$ cat src/rtl/iic_arbiter.sv
// rtl/iic_arbiter.sv - round-robin arbiter sharing one iic_master among NUM_REQ requesters
// One transaction in flight; registered grant/response pulses, timeout on missing busy.
module iic_arbiter #(
  parameter int NUM_REQ = 4,
  parameter int ADDR_W  = 16,
  parameter int REG_W   = 16,
  parameter int TIMEOUT = 1023
) (
  input  logic                      clk,
  input  logic                      rst_n,
  input  logic [NUM_REQ-1:0]        req_valid,
  input  logic [NUM_REQ-1:0]        req_rw,
  input  logic [NUM_REQ*ADDR_W-1:0] req_slave_addr,
  input  logic [NUM_REQ*REG_W-1:0]  req_reg_addr,
  input  logic [NUM_REQ*8-1:0]      req_wdata,
  output logic [NUM_REQ-1:0]        req_ready,
  output logic [NUM_REQ-1:0]        rsp_valid,
  output logic [7:0]                rsp_rdata,
  output logic                      rsp_err,
  output logic [ADDR_W-1:0]         m_slave_addr,
  output logic                      m_send_rw,
  output logic [REG_W-1:0]          m_reg_addr,
  output logic [7:0]                m_send_data,
  output logic                      m_send_en,
  input  logic [7:0]                m_recv_data,
  input  logic                      m_send_busy
);

  localparam int IW = $clog2(NUM_REQ);
  localparam int TW = $clog2(TIMEOUT + 1);

  typedef enum logic [1:0] {IDLE, START, RUN, DONE} state_t;

  state_t               state_q, state_d;
  logic [IW-1:0]        last_q, last_d, gnt_q, gnt_d;
  logic [TW-1:0]        timer_q, timer_d;
  logic [NUM_REQ-1:0]   ready_q, ready_d, rvalid_q, rvalid_d;
  logic [7:0]           rdata_q, rdata_d, wd_q, wd_d;
  logic                 err_q, err_d, rw_q, rw_d, en_q, en_d;
  logic [ADDR_W-1:0]    sa_q, sa_d;
  logic [REG_W-1:0]     ra_q, ra_d;
  logic                 pick_found;
  logic [IW-1:0]        pick_idx;

  function automatic logic [IW-1:0] rr_idx(input logic [IW-1:0] base, input int off);
    int s;
    s = int'(base) + off;
    if (s >= NUM_REQ) s = s - NUM_REQ;
    return IW'(s);
  endfunction

  // Scan starts just after the last owner, so the last owner has lowest priority.
  always_comb begin
    pick_found = 1'b0;
    pick_idx   = '0;
    for (int i = 1; i <= NUM_REQ; i++) begin
      if (!pick_found && req_valid[rr_idx(last_q, i)]) begin
        pick_found = 1'b1;
        pick_idx   = rr_idx(last_q, i);
      end
    end
  end

  always_comb begin
    state_d  = state_q;
    last_d   = last_q;
    gnt_d    = gnt_q;
    timer_d  = timer_q;
    ready_d  = '0;
    rvalid_d = '0;
    rdata_d  = rdata_q;
    err_d    = err_q;
    sa_d     = sa_q;
    rw_d     = rw_q;
    ra_d     = ra_q;
    wd_d     = wd_q;
    en_d     = en_q;
    case (state_q)
      IDLE: begin
        if (pick_found && !m_send_busy) begin
          ready_d[pick_idx] = 1'b1;
          gnt_d   = pick_idx;
          sa_d    = req_slave_addr[pick_idx*ADDR_W +: ADDR_W];
          ra_d    = req_reg_addr[pick_idx*REG_W +: REG_W];
          wd_d    = req_wdata[pick_idx*8 +: 8];
          rw_d    = req_rw[pick_idx];
          timer_d = '0;
          en_d    = 1'b1;
          state_d = START;
        end
      end
      START: begin
        if (m_send_busy) begin
          en_d    = 1'b0;
          state_d = RUN;
        end else if (32'(timer_q) + 1 >= TIMEOUT) begin
          en_d            = 1'b0;
          rvalid_d[gnt_q] = 1'b1;
          err_d           = 1'b1;
          rdata_d         = 8'h00;
          state_d         = DONE;
        end else if (timer_q != '1) begin
          timer_d = timer_q + 1'b1;
        end
      end
      RUN: begin
        if (!m_send_busy) begin
          rvalid_d[gnt_q] = 1'b1;
          rdata_d         = m_recv_data;
          err_d           = 1'b0;
          state_d         = DONE;
        end
      end
      DONE: begin
        last_d  = gnt_q;
        state_d = IDLE;
      end
      default: state_d = IDLE;
    endcase
  end

  always_ff @(posedge clk or negedge rst_n) begin
    if (!rst_n) begin
      state_q  <= IDLE;
      last_q   <= IW'(NUM_REQ - 1);
      gnt_q    <= '0;
      timer_q  <= '0;
      ready_q  <= '0;
      rvalid_q <= '0;
      rdata_q  <= '0;
      err_q    <= 1'b0;
      sa_q     <= '0;
      rw_q     <= 1'b0;
      ra_q     <= '0;
      wd_q     <= '0;
      en_q     <= 1'b0;
    end else begin
      state_q  <= state_d;
      last_q   <= last_d;
      gnt_q    <= gnt_d;
      timer_q  <= timer_d;
      ready_q  <= ready_d;
      rvalid_q <= rvalid_d;
      rdata_q  <= rdata_d;
      err_q    <= err_d;
      sa_q     <= sa_d;
      rw_q     <= rw_d;
      ra_q     <= ra_d;
      wd_q     <= wd_d;
      en_q     <= en_d;
    end
  end

  assign req_ready    = ready_q;
  assign rsp_valid    = rvalid_q;
  assign rsp_rdata    = rdata_q;
  assign rsp_err      = err_q;
  assign m_slave_addr = sa_q;
  assign m_send_rw    = rw_q;
  assign m_reg_addr   = ra_q;
  assign m_send_data  = wd_q;
  assign m_send_en    = en_q;

endmodule
$ cat config.mk
export PLATFORM = ihp-sg13g2
export DESIGN_NAME = iic_arbiter
export DESIGN_NICKNAME = d
export VERILOG_FILES = /design/src/rtl/iic_arbiter.sv
export SDC_FILE = /design/constraint.sdc
export NUM_CORES = 1
export LEC_CHECK = 0
export ABC_AREA = 1
export BUFFER_PORTS_ARGS = -buffer_cell sg13g2_buf_2
export CORE_AREA = 18 18 154 157
export DETAILED_ROUTE_END_ITERATION = 7
export DIE_AREA = 0 0 172 175
export PLACE_DENSITY = 0.82
export SYNTH_ARGS = -nofsm -noshare
export SYNTH_HDL_FRONTEND = slang
export SYNTH_SLANG_ARGS = --single-unit
$ cat constraint.sdc
create_clock -name clk -period 1.6 [get_ports clk]
set_input_delay 0.16 -clock clk [delete_from_list [all_inputs] [get_ports clk]]
set_output_delay 0.16 -clock clk [all_outputs]
set_load 0.02 [all_outputs]
* Word-level counts from Yosys, hierarchy flattened
Cells that the tools add are included.
Widths: inputs -> output; s select.
** Word-level totals
- Register bits after elaboration :: 75
- Bits in latches :: 0
- Bits in writable memories :: 0
- Memory bits (read-only) :: 0
- Input port bits :: 179
- Memories kept :: 0
** Operators by class
- Add/subtract/negate cells :: 10
- $mul :: 0
- Divide/modulo/power cells :: 0
- $lt $le $gt $ge :: 13
- Equality and inequality tests :: 11
- Shift-type cells :: 3
- Mux-type cells :: 54
- Bitwise operators :: 0
- Reductions and logical operators :: 18
** Operator list (number)
- $shiftx 64x7->16 :: 2
- $mux 10 :: 4
- $shiftx 32x6->8 :: 1
- $mux 2 :: 12
- $mux 8 :: 3
- $mux 4 :: 5
- $pmux 10 s2 :: 1
- $lt 2x3->1 const B :: 6
- $mux 1 :: 17
- $pmux 8 s2 :: 1
- $ne 2x2->1 const B :: 6
- $add 10x1->11 const B :: 1
- $ge 11x10->1 const B :: 1
- $add 10x1->10 const B :: 1
- $bmux 1 s2 :: 5
- $ne 10x10->1 const B :: 1
- $ge 3x3->1 const B :: 3
- $pmux 2 s4 :: 1
- $pmux 4 s2 :: 1
- $sub 2x1->2 const B :: 4
- $add 2x2->3 const B :: 2
- $logic_and 1x1->1 :: 6
- $reduce_and 3->1 :: 2
- $reduce_and 5->1 :: 1
- 14 further kinds :: 22

* Depth between registers and ports, before layout
Gate-level depths: netlist of run 1.
- Depth after elaboration :: 21
- Gate-level depth with buffers :: 17
- Depth with buffers taken out :: 13

* Worst setup path after synthesis of run 1
Ideal clock, no wire load.
- Path type :: register -> register
- From :: register last_q[0]
- To :: register sa_q[11], in the netlist m_slave_addr[11]
- Library setup time :: 118 ps
- Arrival :: 1229 ps
- Required time :: 1482 ps
- Setup slack :: 254 ps
- Cell stages (with the launch flop) :: 14
- Clock period less this slack :: 1346 ps
- Cell sequence :: dfrbpq_1 buf_16 xor2_1 nor2_2 nor2_1 nand2_2 nand3_1 nand2_2 buf_8 nor2_2 buf_8 a21oi_2 nor2b_1 nor2_2
** On the way
- Cells in the longest elaborated chain, start to end :: 17
** Ends and longest elaborated chain
- start: declaration :: line 35 : logic [IW-1:0] last_q, last_d, gnt_q, gnt_d;
- start signal: assignment :: line 125 : last_q <= IW'(NUM_REQ - 1);
- start signal: assignment :: line 139 : last_q <= last_d;
- branches (longest 17 deep; another with $add 2x1->3)
- end signal: assignment :: line 132 : sa_q <= '0;
- end signal: assignment :: line 146 : sa_q <= sa_d;
- end: declaration :: line 40 : logic [ADDR_W-1:0] sa_q, sa_d;
Parallel ways; which one is timed is not known. The select of a mux whose other input is x is not followed.
A chain may end at the register's enable or synchronous reset.

* Final worst setup path of run 1
- From :: register last_q[0]
- To :: register rw_q, in the netlist m_send_rw
** On the way
- Cells in the longest elaborated chain, start to end :: 17
** Ends and longest elaborated chain
- $add 2x1->3 :: line 47 : s = int'(base) + off;
- $ge 3x3->1 or $sub 2x1->2 (tied branches) :: line 48 : if (s >= NUM_REQ) s = s - NUM_REQ;
- $mux 2 :: line 48
- $bmux 1 s2 :: line 57 : if (!pick_found && req_valid[rr_idx(last_q, i)]) begin
- $mux 1 (not written as such) :: line 57
- $mux 1 :: line 57
- $logic_not 1->1 :: line 57
- $logic_and 1x1->1 :: line 57
- $mux 1 :: line 57
- $logic_not 1->1 :: line 57
- $logic_and 1x1->1 :: line 57
- $mux 1 :: line 57
- $logic_not 1->1 :: line 57
- $logic_and 1x1->1 :: line 57
- $mux 2 or $mux 1 (tied branches) :: line 57
- $bmux 1 s2 or $logic_and 1x1->1 (tied branches) :: line 86, 80
- $mux 1 (not written as such) or $reduce_and 2->1 (tied branches)
- end signal: assignment :: line 147 : rw_q <= rw_d;
- end: declaration :: line 39 : logic err_q, err_d, rw_q, rw_d, en_q, en_d;
Parallel ways exist; a longest one is shown, timed or not. The select of a mux whose other input is x is not followed.

==> flow_summary_export.csv, run 1 <==
group,metric,value,unit
setup_path,required,1820,ps
placement,place_inst,929,
setup_path,crit_path_max_fanout,8,
layout,nNetsFinal,1151,
global_routing,antenna_found_initial,0,
detailed_routing,antenna_left,0,
floorplan,num_rows,36,
clock_network,cts_sinks,75,
detailed_routing,wl_metal4,558,um
floorplan,core_area,0.0184,mm2
floorplan,die_y,175,um
detailed_routing,wl_metal2,13200,um
run_status,status,"finished, violations left",
sta,timing.setup.tns,0,ps
global_routing,grt.overflow.total,0,
sta,worst_pin_slew,236,ps
layout,antenna_cells,0,
layout,syn_to_final_growth,36.5,%
clock_network,clk_pin_slew,40,ps
sta,setup_viol,0,
detailed_routing,avgRoutedWirePerCell,25.3,um
synth,synth_seq_cells,75,
detailed_routing,first_pass_iters,4,
synth,synth_nets,833,
min_path,hold_path_class,"in2reg",
global_routing,grt_pass1_vias,5372,
sta,relSlewSlack,90.6,%
synth,ys_seq_area_share,39.9,%
placement,io_buffers,237,
synth,ys.flop_type,"dfrbpq_1",
sta,hold_viol,0,
synth,synth_area,0.00921,mm2
synth,synth_top_area_cell,"dfrbpq_1",
sta,rsz0062_at_grt,"yes",
run_status,violations,"fanout limit",
detailed_routing,metal3_wirelength,10900,um
detailed_routing,drc,0,
detailed_routing,num_vias,5313,
synth,ys_top_cells_by_area,"dfrbpq_1 (40%), nand3_1 (15%), nor2b_1 (6.1%)",
synth,avgSynthCellArea,14.1,um2
run,cap_viol_max_count,0,
synth,synth.top_cell.area_share,39.9,%
clock_network,root_buffer,"buf_4",
layout,stdcell_count,975,
synth,synth_cells,654,
clock_network,numCtsBuffers,17,
sta,finalCritPeriodShare,96.9,%
global_routing,grt_pass1_wl,36200,um
floorplan,initial_core_util,50.0,%
setup_path,crit_path_end_kind,"flop",
layout,layout_common_cells,"buf_2 (262), nand3_1 (148), dfrbpq_1 (72)",
synth,yosys_warnings,1,
clock_network,htreeDepth,4,
layout,drive_gt1_share,46.2,%
floorplan,dieArea,0.0301,mm2
global_routing,grt_max_degree,17,
floorplan,die_w,172,um
detailed_routing,drt-total-wl,24700,um
clock_network,clk_latency,330,ps
clock_network,tritoncts,"done",
placement,gp_congestion,0.628,
sta,fin_skew,4.85,ps
setup_path,cp-start-kind,"flop",
detailed_routing,drt_iter0_markers,296,
sta,drv_fanout,1,
layout,final_common_cell,"buf_2",
floorplan,taps,0,
sta,fmaxAchievable,645,MHz
clock_network,clockBufferDepth,2,
floorplan,ios,238,
detailed_routing,via_per_inst,5.45,
sta,period_minus_slack,1550,ps
setup_path,crit_type,"reg2reg",
synth,ys_types,28,
global_routing,track_usage,10.7,%
setup_path,arrival,1770,ps
placement,dp.final_hpwl,20000,um
sta,slew_violations,0,
state kept, by name, indices dropped and copies added, names as in the netlist:
signal and flops:
rsp_valid 4, m_send_rw 1, req_ready 4, m_slave_addr 16, last_q 2, m_reg_addr 16, rsp_rdata 8, m_send_data 8
state_q 2, gnt_q 2, rsp_err 1, timer_q 10, m_send_en 1
synth_stat cells (10+ instances only):
cell,number
nor2b_1,62
buf_2,16
a21oi_2,10
nor2b_2,18
nand2_1,53
nand3_1,148
buf_8,13
o21ai_1,15
dfrbpq_1,75
inv_1,25
nand2b_1,18
nor2_2,39
a21oi_1,19
nor2_1,59
nand2_2,49
area by class of cell:
| type | instances | area [um2] |
|---|---|---|
| clock buffers | 17 | 392 |
| clock inverters | 5 | 27.2 |
| fillers | 932 | 5850 |
| inverters | 27 | 161 |
| multi-input cells | 509 | 4820 |
| flip-flops and latches | 75 | 3680 |
| repair buffers | 342 | 3490 |
cell families after synthesis:
group	share of synthesized area (%)
AO/OA/AOI/OAI	5.18
XOR/XNOR	0.630
AND/OR/NAND/NOR	45.7
buffers and inverters	8.57
flip-flops	39.9
path summary, 6_finish.rpt:
kind                                       startpoint  cells after the start  slack (ps)                     endpoint
worst max-delay path            last_q[0]$_DFFE_PN1P_                     14          50        m_send_rw$_DFFE_PN0P_
worst min-delay path               req_slave_addr[49]                      5         100  m_slave_addr[1]$_DFFE_PN0P_
worst max register to register  last_q[0]$_DFFE_PN1P_                     14          50        m_send_rw$_DFFE_PN0P_
max in group asynchronous                       rst_n                      3        1010  m_slave_addr[6]$_DFFE_PN0P_
worst min register to register   gnt_q[0]$_DFFE_PN0P_                      1         290       rsp_valid[2]$_DFF_PN0_
min in group asynchronous                       rst_n                      1         110       timer_q[6]$_DFFE_PN0P_
metal layers:
layer | track usage (%) | part of all wire (%)
Metal2 | 26.4 | 54
Metal3 | 17.4 | 44
Metal4 | 0 | 2.3
Metal5 | 0 | 0
metrics by stage:
step                      util [%]  setup slack (ps)  cell area, um2  hold slack [ps]
final                         68.3              50.2           12600             96.2
after global routing          68.3             -70.8           12600             75.4
after detailed placement      62.6             -1.31           11500              281
after floorplan                  -               254            9210              243
after global placement        62.6              60.0           11500              277
after CTS                     65.5              3.69           12100             4.67
critical path, stage by stage (launching register included):
cell and delay (ps):
dfrbpq_2 200, buf_8 100, xor2_1 150, nor2_2 70
nor2_2 60, nand2_2 50, nand3_1 50, nand2_2 120
buf_1 120, nor2_2 90, buf_8 110, buf_2 100
a21oi_1 70, nor2b_2 90, nor2_2 40
timing repair:
action	4_1_cts	5_1_grt
hold endpoints to repair	7	2
setup endpoints to repair	11	57
pin swaps	1	22
hold buffers	7	2
cloned	0	0
resized for setup	2	62
setup buffers	0	15
Power of run 1 is not shown: default switching activity piles up to over one toggle a cycle in this logic, so the estimate is an artifact.
==> run 2: changes to the inputs <==
--- a/config.mk
+++ b/config.mk
@@ -7,8 +7,7 @@
 export LEC_CHECK = 0
-export ABC_AREA = 1
 export BUFFER_PORTS_ARGS = -buffer_cell sg13g2_buf_2
-export CORE_AREA = 18 18 154 157
+export CORE_AREA = 18 18 157 160
 export DETAILED_ROUTE_END_ITERATION = 7
-export DIE_AREA = 0 0 172 175
-export PLACE_DENSITY = 0.82
+export DIE_AREA = 0 0 175 178
+export PLACE_DENSITY = 0.81
 export SYNTH_ARGS = -nofsm -noshare
--- a/constraint.sdc
+++ b/constraint.sdc
@@ -3,2 +3,2 @@
 set_output_delay 0.16 -clock clk [all_outputs]
-set_load 0.02 [all_outputs]
+set_load 0.1 [all_outputs]
==> flow_summary_export.csv, run 2 <==
group,metric,value,unit
synth,synth.top_cell.area_share,38.2,%
synth,synth_seq_cells,75,
sta,hold_ws,48.6,ps
sta,relSlewSlack,87.3,%
setup_path,required,1770,ps
min_path,holdCritStartpoint,"m_recv_data[0]",
setup_path,reg2reg_from,"last_q[1]$_DFFE_PN1P_",
layout,regArea,0.00367,mm2
synth,synth_top_area_cell,"dfrbpq_1",
power_and_ir_drop,seqPwrFrac,34.9,%
floorplan,dieArea,0.0312,mm2
floorplan,ios,238,
power_and_ir_drop,power_density,876,mW/mm2
clock_network,ctsHoldBuffers,0,
sta,setup_viol,0,
layout,finalInstanceArea,0.0124,mm2
power_and_ir_drop,switching_share,42.0,%
power_and_ir_drop,ir_drop,14.9,mV
global_routing,antenna_found_initial,0,
run_status,status,"finished, violations left",
run,cap_viol_max_count,0,
detailed_routing,avgRoutedWirePerCell,27.0,um
synth,ys.flop_type,"dfrbpq_1",
layout,nNetsFinal,1129,
detailed_routing,wl_metal4,973,um
synth,ys_top_cells_by_area,"dfrbpq_1 (38%), o21ai_1 (10%), and3_1 (8.2%)",
synth,synth_most_common_cell,"o21ai_1",
detailed_routing,antenna_left,0,
floorplan,initial_core_util,49.5,%
floorplan,die_y,178,um
setup_path,timing.rr.end,"m_send_data[0]$_DFFE_PN0P_",
clock_network,tritoncts,"done",
layout,drive_gt1_share,28.4,%
synth,synth_area,0.00961,mm2
layout,layout_common_cells,"buf_2 (240), o21ai_1 (107), buf_1 (97)",
detailed_routing,via_per_inst,5.99,
placement,dpl_cell_area,0.0116,mm2
clock_network,numCtsBuffers,17,
synth,synth_cells,666,
setup_path,cp-start-kind,"flop",
detailed_routing,metal3_wirelength,12000,um
setup_path,arrival,1610,ps
detailed_routing,first_pass_iters,5,
layout,fill_cells,1046,
clock_network,cts_sinks,75,
power_and_ir_drop,combPwrFrac,45.4,%
layout,antenna_cells,0,
sta,fmaxAchievable,693,MHz
power_and_ir_drop,clockPowerShare,19.8,%
detailed_routing,drt_iter0_markers,413,
detailed_routing,wl_metal2,12800,um
run_status,violations,"fanout limit",
global_routing,grt_pass1_vias,5846,
sta,finalWorstSetupSlack,156,ps
setup_path,r2r_slack,160,ps
placement,gp_congestion,0.605,
power_and_ir_drop,p_leak,515,nW
clock_network,htreeDepth,4,
global_routing,track_usage,11.0,%
synth,ys_seq_area_share,38.2,%
sta,timing.setup.tns,0,ps
power_and_ir_drop,intPower,6.32,mW
detailed_routing,drt-total-wl,25800,um
synth,synth_nets,845,
placement,dp.final_hpwl,21300,um
placement,io_buffers,237,
sta,fin_skew,5.52,ps
placement,post-place-ws,166,ps
sta,finalCritPeriodShare,90.2,%
global_routing,grt.overflow.total,0,
sta,slew_violations,0,
power_and_ir_drop,p_sw,4.57,mW
sta,drv_fanout,1,
detailed_routing,drc,0,
floorplan,num_rows,37,
min_path,hold_depth,3,
floorplan,core_area,0.0194,mm2
layout,multi_input_area,0.00471,mm2
clock_network,clockBufferDepth,2,
setup_path,crit_path_end_kind,"flop",
layout,syn_to_final_growth,29.3,%
min_path,hold_path_class,"in2reg",
global_routing,grt_max_degree,17,
synth,ys_types,31,
floorplan,taps,0,
sta,worst_pin_slew,318,ps
global_routing,grt_pass1_wl,38900,um
synth,avgSynthCellArea,14.4,um2
synth,yosys_warnings,1,
sta,rsz0062_at_grt,"no",
detailed_routing,num_vias,5708,
setup_path,r2r_cells,8,
layout,final_common_cell,"buf_2",
clock_network,clk_latency,290,ps
synth,synth_commonest_cells,"o21ai_1 (107), dfrbpq_1 (75), a21oi_1 (73)",
min_path,hold_end,"rsp_rdata[0]$_DFFE_PN0P_",
setup_path,crit_path_max_fanout,8,
clock_network,root_buffer,"buf_8",
floorplan,die_w,175,um
setup_path,crit_type,"reg2reg",
clock_network,clk_pin_slew,30,ps
sta,hold_viol,0,
sta,period_minus_slack,1440,ps
[run 2: changes by cell type after synthesis, moves of 21 or more]
cell      previous run  this run
a21o_1               1        23
a21oi_1             19        73
and3_1               0        62
inv_1               25        63
nand2_1             53        13
nand2_2             49         2
nand3_1            148        26
nand3b_1             0        22
nor2_1              59         9
nor2_2              39         1
nor2b_1             62         4
nor4_1               1        22
o21ai_1             15       107
[run 2: through the flow]
step	power [mW]	util [%]	instances
2_1_floorplan	7.68	-	666
3_3_place_gp	8.67	60.0	931
3_5_place_dp	8.72	60.0	931
4_1_cts	10.9	64.0	953
5_1_grt	11.4	64.1	953
6_report	10.9	64.1	953
[run 2: how the worst max path moves through the flow]
stage	depth (start not counted)	from	endpoint	slack, ps
5_1_grt	8	last_q[1]$_DFFE_PN1P_	m_send_data[0]$_DFFE_PN0P_	20
6_report	8	last_q[1]$_DFFE_PN1P_	m_send_data[0]$_DFFE_PN0P_	160
4_1_cts	7	last_q[1]$_DFFE_PN1P_	m_slave_addr[5]$_DFFE_PN0P_	160
3_5_place_dp	7	last_q[1]$_DFFE_PN1P_	m_slave_addr[5]$_DFFE_PN0P_	170
2_1_floorplan	9	req_valid[1]	m_reg_addr[10]$_DFFE_PN0P_	550
3_3_place_gp	8	req_valid[0]	m_slave_addr[6]$_DFFE_PN0P_	190
[run 2: area by class of cell]
class	instances	share of cell area, %
clock inverter	5	0.219
inverter	63	2.76
clock buffer	17	6.03
timing repair buffer	340	23.5
multi-input combinational	453	37.9
sequential	75	29.6
[run 2: cell families (layout without fill, tap and decap cells)]
logic type,Yosys count,count (layout),synth area share (%)
and+or+nand+nor,212,212,23.6
buffers and inverters,138,425,12.8
DFF,75,75,38.2
muxes,2,2,0.378
AOI/OAI and AO/OA,239,239,25.0
[run 2: metal layers]
metal	GRT usage (%)	up-vias	share of wire, %
Metal2	26.7	2580	50
Metal4	0.386	3	3.8
Metal3	17.9	130	46
Metal5	0	-	0.078
Metal1	-	2995	-
[run 2: power by group through the flow]
stage / sequential (mW) / combinational (mW) / clock, mW
floorplan: 5.82 / 1.86 / 0
global placement: 3.80 / 4.87 / 0
detailed placement: 3.81 / 4.91 / 0
CTS: 3.80 / 4.92 / 2.18
global route: 3.86 / 5.24 / 2.26
finish: 3.80 / 4.94 / 2.15
[run 2: worst max-delay path, stage by stage (launching register included)]
cell,delay [ps]
dfrbpq_1,220
buf_1,100
buf_1,160
buf_1,180
buf_1,190
o21ai_1,130
nand3_1,150
o21ai_1,140
o21ai_1,60
[run 2: timing repair]
action / 4_1_cts / 5_1_grt
setup endpoints to repair: 0 / 6
setup buffers: 0 / 0
resized for setup: 0 / 1
No activity file was read; power rests on OpenSTA's default activity.
